### config.mk
export PLATFORM = ihp-sg13g2
export DESIGN_NAME = sdf_bfly_stage
export DESIGN_NICKNAME = d
export VERILOG_FILES = /design/src/rtl/sdf_bfly_stage.sv
export SDC_FILE = /design/constraint.sdc
export NUM_CORES = 1
export LEC_CHECK = 0
export BUFFER_PORTS_ARGS = -buffer_cell sg13g2_buf_1
export CAP_MARGIN = 20
export CORE_MARGIN = 30
export CORE_UTILIZATION = 57
export CTS_BUF_LIST = sg13g2_buf_2 sg13g2_buf_4 sg13g2_buf_8
export CTS_CLUSTER_SIZE = 4
export DETAILED_ROUTE_END_ITERATION = 12
export HOLD_SLACK_MARGIN = 0.02
export PLACE_DENSITY = 0.87
export SLEW_MARGIN = 20
export SYNTH_ARGS = -nofsm -noshare
export SYNTH_HDL_FRONTEND = slang
export SYNTH_SLANG_ARGS = --single-unit
### constraint.sdc
create_clock -name clk -period 2.7 [get_ports clk]
set_input_delay 0.54 -clock clk [delete_from_list [all_inputs] [get_ports clk]]
set_output_delay 0.54 -clock clk [all_outputs]
set_load 0.005 [all_outputs]
### src/rtl/sdf_bfly_stage.sv
// Radix-2 DIF single-path delay-feedback butterfly stage.
// Ports: clk/rst (async low), in_* beat + flush, out_* beat, ovf, frame_err.
//   in_valid/in_ready/in_start/in_real/in_img : input beat handshake
//   flush                                     : drain stored differences
//   out_valid/out_start/out_last/out_diff     : output beat + framing
//   out_tw_idx                                : twiddle index on diffs
//   out_real/out_img                          : output sample
//   ovf/frame_err                             : sticky status flags
// Macro SDF_BFLY_SCALE_EN: halve every result instead of saturating.
module sdf_bfly_stage #(
   parameter int DW    = 16,
   parameter int LOG2D = 3
) (
   input  logic             clk,
   input  logic             rst,
   input  logic             in_valid,
   output logic             in_ready,
   input  logic             in_start,
   input  logic [DW-1:0]    in_real,
   input  logic [DW-1:0]    in_img,
   input  logic             flush,
   output logic             out_valid,
   output logic             out_start,
   output logic             out_last,
   output logic             out_diff,
   output logic [LOG2D-1:0] out_tw_idx,
   output logic [DW-1:0]    out_real,
   output logic [DW-1:0]    out_img,
   output logic             ovf,
   output logic             frame_err
);

   localparam int D = 1 << LOG2D;

   typedef enum logic [1:0] {FIRST, SECOND, DRAIN} state_t;

   state_t           r_state;
   logic [LOG2D-1:0] r_cnt;
   logic             r_pend;
   logic [2*DW-1:0]  r_dly [D];

   logic             r_out_valid;
   logic             r_out_start;
   logic             r_out_last;
   logic             r_out_diff;
   logic [LOG2D-1:0] r_out_tw;
   logic [DW-1:0]    r_out_re;
   logic [DW-1:0]    r_out_im;
   logic             r_ovf;
   logic             r_ferr;

   // {clip, value}: clamp a DW+1 bit result into DW bits
   function automatic logic [DW:0] f_sat(input logic [DW:0] x);
      if (x[DW] != x[DW-1])
         return {1'b1, x[DW], {(DW-1){~x[DW]}}};
      else
         return {1'b0, x[DW-1:0]};
   endfunction

   function automatic logic [DW:0] f_red(input logic [DW:0] x);
`ifdef SDF_BFLY_SCALE_EN
      logic [DW+1:0] t;
      logic [DW:0]   f;
      t = {x[DW], x} + (DW+2)'(1);
      t = {t[DW+1], t[DW+1:1]};
      // only +2^(DW-1) can exceed range; clamp it silently
      f = f_sat(t[DW:0]);
      return {1'b0, f[DW-1:0]};
`else
      return f_sat(x);
`endif
   endfunction

   logic            w_last;
   logic            w_flush_ok;
   logic            w_acc;
   logic            w_bad0;
   logic            w_restart;
   logic            w_first;
   logic            w_second;
   logic [2*DW-1:0] w_rd;
   logic [DW-1:0]   w_a_re;
   logic [DW-1:0]   w_a_im;
   logic [DW:0]     w_s_re;
   logic [DW:0]     w_s_im;
   logic [DW:0]     w_d_re;
   logic [DW:0]     w_d_im;
   logic [DW:0]     w_rs_re;
   logic [DW:0]     w_rs_im;
   logic [DW:0]     w_rd_re;
   logic [DW:0]     w_rd_im;
   logic            w_clip;
   logic            w_we;
   logic [LOG2D-1:0] w_waddr;
   logic [2*DW-1:0] w_wdata;

   assign w_last = &r_cnt;
   assign w_rd   = r_dly[r_cnt];
   assign w_a_re = w_rd[2*DW-1:DW];
   assign w_a_im = w_rd[DW-1:0];

   assign w_flush_ok = flush && (r_state == FIRST)
                    && (r_cnt == '0) && r_pend;

   // a flush that is taken blocks the beat in the same cycle
   assign in_ready = (r_state != DRAIN) && !w_flush_ok;
   assign w_acc    = in_valid && in_ready;

   assign w_bad0    = w_acc && (r_state == FIRST)
                   && (r_cnt == '0) && !in_start;
   assign w_restart = w_acc && in_start
                   && ((r_state == SECOND) || (r_cnt != '0));
   assign w_first   = w_acc && (r_state == FIRST)
                   && !w_bad0 && !w_restart;
   assign w_second  = w_acc && (r_state == SECOND) && !w_restart;

   assign w_s_re = {w_a_re[DW-1], w_a_re} + {in_real[DW-1], in_real};
   assign w_s_im = {w_a_im[DW-1], w_a_im} + {in_img[DW-1], in_img};
   assign w_d_re = {w_a_re[DW-1], w_a_re} - {in_real[DW-1], in_real};
   assign w_d_im = {w_a_im[DW-1], w_a_im} - {in_img[DW-1], in_img};

   assign w_rs_re = f_red(w_s_re);
   assign w_rs_im = f_red(w_s_im);
   assign w_rd_re = f_red(w_d_re);
   assign w_rd_im = f_red(w_d_im);

   assign w_clip = w_rs_re[DW] | w_rs_im[DW]
                 | w_rd_re[DW] | w_rd_im[DW];

   assign w_we    = w_first | w_restart | w_second;
   assign w_waddr = w_restart ? '0 : r_cnt;
   assign w_wdata = w_second
                  ? {w_rd_re[DW-1:0], w_rd_im[DW-1:0]}
                  : {in_real, in_img};

   // delay line needs no reset: stale words are never emitted
   always_ff @(posedge clk) begin
      if (w_we)
         r_dly[w_waddr] <= w_wdata;
   end

   always_ff @(posedge clk or negedge rst) begin
      if (!rst) begin
         r_state     <= FIRST;
         r_cnt       <= '0;
         r_pend      <= 1'b0;
         r_out_valid <= 1'b0;
         r_out_start <= 1'b0;
         r_out_last  <= 1'b0;
         r_out_diff  <= 1'b0;
         r_out_tw    <= '0;
         r_out_re    <= '0;
         r_out_im    <= '0;
         r_ovf       <= 1'b0;
         r_ferr      <= 1'b0;
      end else begin
         r_out_valid <= 1'b0;
         r_out_start <= 1'b0;
         r_out_last  <= 1'b0;
         r_out_diff  <= 1'b0;
         r_out_tw    <= '0;
         r_out_re    <= '0;
         r_out_im    <= '0;
         unique case (1'b1)
            w_flush_ok: begin
               r_state <= DRAIN;
            end
            (r_state == DRAIN): begin
               r_out_valid <= 1'b1;
               r_out_diff  <= 1'b1;
               r_out_tw    <= r_cnt;
               r_out_last  <= w_last;
               r_out_re    <= w_a_re;
               r_out_im    <= w_a_im;
               r_cnt       <= r_cnt + 1'b1;
               if (w_last) begin
                  r_state <= FIRST;
                  r_pend  <= 1'b0;
               end
            end
            w_bad0: begin
               r_ferr <= 1'b1;
            end
            w_restart: begin
               r_ferr  <= 1'b1;
               r_pend  <= 1'b0;
               r_state <= FIRST;
               r_cnt   <= LOG2D'(1);
            end
            w_first: begin
               if (r_pend) begin
                  r_out_valid <= 1'b1;
                  r_out_diff  <= 1'b1;
                  r_out_tw    <= r_cnt;
                  r_out_last  <= w_last;
                  r_out_re    <= w_a_re;
                  r_out_im    <= w_a_im;
               end
               r_cnt <= r_cnt + 1'b1;
               if (w_last) begin
                  r_state <= SECOND;
                  r_pend  <= 1'b0;
               end
            end
            w_second: begin
               r_out_valid <= 1'b1;
               r_out_start <= (r_cnt == '0);
               r_out_re    <= w_rs_re[DW-1:0];
               r_out_im    <= w_rs_im[DW-1:0];
               r_cnt       <= r_cnt + 1'b1;
               if (w_clip)
                  r_ovf <= 1'b1;
               if (w_last) begin
                  r_state <= FIRST;
                  r_pend  <= 1'b1;
               end
            end
            default: ;
         endcase
      end
   end

   assign out_valid  = r_out_valid;
   assign out_start  = r_out_start;
   assign out_last   = r_out_last;
   assign out_diff   = r_out_diff;
   assign out_tw_idx = r_out_tw;
   assign out_real   = r_out_re;
   assign out_img    = r_out_im;
   assign ovf        = r_ovf;
   assign frame_err  = r_ferr;

endmodule

==> metrics.md <==
| Metric | Value |
|---|---|
| Endpoints failing setup | `158` |
| CP Capture Type | `register` |
| Vias per cell | `7.40` |
| Chip Width | `307 um` |
| Dpl hpwl | `56200 um` |
| Multiplexer share of the synthesized area | `0.0862` |
| Startpoint Class | `register` |
| Drt wl/cell | `34.7 um` |
| Largest net degree at the start of global routing | `17` |
| Top delay family on crit path | `buffers and inverters` |
| Synth Register Bits | `303` |
| Root buf cell | `buf_8` |
| Crit path cell chain | `buf_8, buf_8, buf_2, nand2b_1, nand3_1, and4_1, o21ai_1, a221oi_1, buf_2, o21ai_1, a221oi_1, buf_2, nor4_2, buf_4, buf_1, o21ai_1, a22oi_1, buf_4, a21oi_1` |
| Clk_skew | `16.4 ps` |
| R2R Path End | `r_dly[7][20]` |
| Total Wirelength | `95600 um` |
| Synth-to-Final Area Change | `18.5%` |
| Nets@finish | `2789` |
| Levels on crit path | `19` |
| ANT cells | `0` |
| Clock Path Buffers | `3` |
| Register area share after synthesis | `0.428` |
| Mapped Cells | `2163` |
| Initial antenna violation count | `0` |
| Max-fanout violation count | `1` |
| Core area | `60500 um^2` |
| Setup TNS | `-22930 ps` |
| Wire length on Metal2 | `42900 um` |
| Max-Cap Viols | `0` |
| Tapcell Cnt | `0` |
| CTS buffer count | `93` |
| Total gr overflow | `0` |
| Port Buffers | `78` |
| Outcome | `complete, but fails checks` |
| Final hold vios | `0` |
| Compound-Gate Fraction of Synth Area | `0.159` |
| Vias in the first global route | `17500` |
| Post-DRT Antenna Nets | `0` |
| Avg Cell Area, Syn | `16.0 um^2` |
| Pleak | `1.58 uW` |
| Num rows | `65` |
| Metal4 wire length | `14600 um` |
| Gr usage total | `0.111` |
| Crit path DAT | `3250 ps` |
| CP Capture Point | `r_dly[7][20]` |
| Hold_ws | `285 ps` |
| Routability cong. | `0.512` |
| Yosys cell types | `39` |
| Flop2flop setup slack | `-350 ps` |
| Fin crit share | `1.13` |
| Xor-xnor portion of the synthesized cell area | `0.0234` |
| Final core occ | `0.679` |
| Register Area | `14800 um^2` |
| Global-route wire length before repair | `124000 um` |
| Clk sinks | `303` |
| Final min period | `3050 ps` |
| Hold crit path type | `register to register` |
| Simple-Gate Fraction of Synth Area | `0.198` |
| Filler instances | `2419` |
| Cell Area, Synth | `34700 um^2` |
| Relative slew slack | `0.818` |
| Slowest CP cell | `a22oi_1` |
| Slowest stage delay, CP | `240 ps` |
| Multi-input gate area | `16700 um^2` |
| CTS tree | `done` |
| Dpl ws | `-182 ps` |
| Critical Path RT | `2900 ps` |
| Clk slew on worst S/H paths | `30 ps` |
| Worst setup margin | `-355 ps` |
| Main combinational cell family by area after synthesis | `simple AND/OR/NAND/NOR gates` |
| Worst-path maximum fanout | `8` |
| Post-route design area | `41100 um^2` |
| Worst skew pair latency | `350 ps` |
| Hold buffer count at cts | `0` |
| H-tree depth | `4` |
| Drt pass-1 iters | `5` |
| Number of I/O pins | `79` |
| Placed cell area | `36800 um^2` |
| Critical Path Start | `r_cnt[2]` |
| Die Area | `94000 um^2` |
| Worst vdd ir | `11.4 mV` |
| Unrepaired setup endpoints after global routing | `yes` |
| R2r worst-path depth | `19` |
| YS warnings | `1` |
| WL Metal3 | `37600 um` |
| Final slew viol count | `0` |
| Worst path bufs/invs | `8` |
| DRC | `0` |
| Power Density | `638 nW/um^2` |
| Slew @ Worst Pin | `457 ps` |
| Drt first-iter violations | `2127` |
| Crit Path Class | `register to register` |
| Fmax | `0.327 GHz` |
| Reg-to-Reg Start | `r_cnt[2]` |
| Vias | `20400` |
| Die H | `307 um` |
| Fraction of layout cells with a size suffix above 1 | `0.130` |
| Starting Density | `0.573` |
| Failing checks | `max-fanout violations, negative setup slack` |
-- cells in the final DEF (no fill, tap or decap), types with 43 or more instances in the layout --
cell | netlist | final
o21ai_1 | 221 | 221
buf_2 | 38 | 47
nor3_1 | 47 | 43
dfrbpq_1 | 303 | 300
nand3_1 | 57 | 57
a21oi_1 | 219 | 165
mux4_1 | 57 | 57
buf_8 | 25 | 147
xnor2_1 | 50 | 50
tiehi | 1 | 256
nor2_1 | 211 | 209
inv_1 | 71 | 72
a22oi_1 | 57 | 57
a21oi_2 | 7 | 61
buf_1 | 135 | 384
nand2_1 | 241 | 240
-- synth_stat cells (all sizes together) --
cell    instances  share of area
dfrbpq        303           0.43
and2           35         0.0092
nand3b          7         0.0026
or2            20         0.0052
or3            11         0.0040
mux2           45          0.024
xor2            6         0.0025
a221oi         25          0.010
nor2          215          0.045
or4            12         0.0050
nor2b          22         0.0059
nand2b         36         0.0094
a21oi         226          0.060
buf           269          0.092
nand4          20         0.0063
tiehi           1        0.00021
a22oi          57          0.018
and4           15         0.0063
mux4           57          0.063
nand2         241          0.050
o21ai         221          0.058
xnor2          50          0.021
and3           17         0.0062
nand3          57          0.015
inv            79          0.013
a21o           34          0.012
nor4           31          0.013
nor3           51          0.014
-- sequential cells by signal, indices dropped and copies added, names as in the netlist --
name,flops
frame_err,1
out_diff,1
out_img,16
out_last,1
out_real,16
out_start,1
out_tw_idx,3
out_valid,1
ovf,1
r_cnt,3
r_dly,256
r_pend,1
r_state,2
-- per-layer routing --
| layer | share of wire | vias up | GRT usage |
|---|---|---|---|
| Metal1 | - | 8709 | - |
| Metal2 | 0.45 | 9617 | 0.285 |
| Metal3 | 0.39 | 2003 | 0.163 |
| Metal4 | 0.15 | 67 | 0.0105 |
| Metal5 | 0.0052 | - | 0 |
-- stage by stage --
| stage | total power, uW | instances |
|---|---|---|
| final | 26200 | 2755 |
| after global routing | 27100 | 2755 |
| after CTS | 24000 | 2679 |
| after detailed placement | 19400 | 2548 |
| after global placement | 18900 | 2548 |
| after floorplan | 17600 | 2418 |
-- area by class of cell --
cell class,count,share of cell area
timing repair buffer,508,0.121
clock buffer,97,0.0557
clock inverter,1,0.000132
tie,256,0.0452
multi-input combinational,1511,0.406
inverter,79,0.0109
sequential,303,0.361
-- worst min path at each step --
stage	endpoint	slack, ps	from	cells after the start
finish	r_dly[5][27]	280	r_dly[5][27]	2
CTS	r_dly[5][27]	280	r_dly[5][27]	2
detailed placement	r_dly[5][10]	280	r_dly[5][10]	2
global route	r_dly[5][27]	300	r_dly[5][27]	2
floorplan	r_dly[0][12]	260	r_dly[0][12]	2
global placement	r_dly[6][22]	270	r_dly[6][22]	2
-- cell families (layout without fill, tap and decap cells) --
group | count (synthesis) | in the layout
xor+xnor | 56 | 56
other cells | 1 | 256
compound gates | 563 | 563
mux | 102 | 102
flops | 303 | 303
buf+inv | 348 | 685
simple gates | 790 | 790
-- what timing repair did --
| item | CTS | global route |
|---|---|---|
| resized for setup | 47 | 144 |
| setup buffers | 33 | 83 |
| endpoints found under the setup margin | 258 | 276 |
| pin swaps | 27 | 130 |
-- worst register-to-register path, stage by stage (launching register included) --
cell	delay (ps)
dfrbpq_2	210
buf_8	110
buf_8	100
buf_2	110
nand2b_1	100
nand3_1	170
and4_1	200
o21ai_1	190
a221oi_1	150
buf_2	130
o21ai_1	120
a221oi_1	100
buf_2	110
nor4_2	190
buf_4	190
buf_1	100
o21ai_1	80
a22oi_1	240
buf_4	200
a21oi_1	100
-- report_power, final --
part	internal [uW]	switching, uW	total (uW)
clock	2620	1530	4150
combinational	5570	7230	12800
sequential	8470	788	9260
total	16700	9540	26200
No activity file was read; power rests on OpenSTA's default activity.
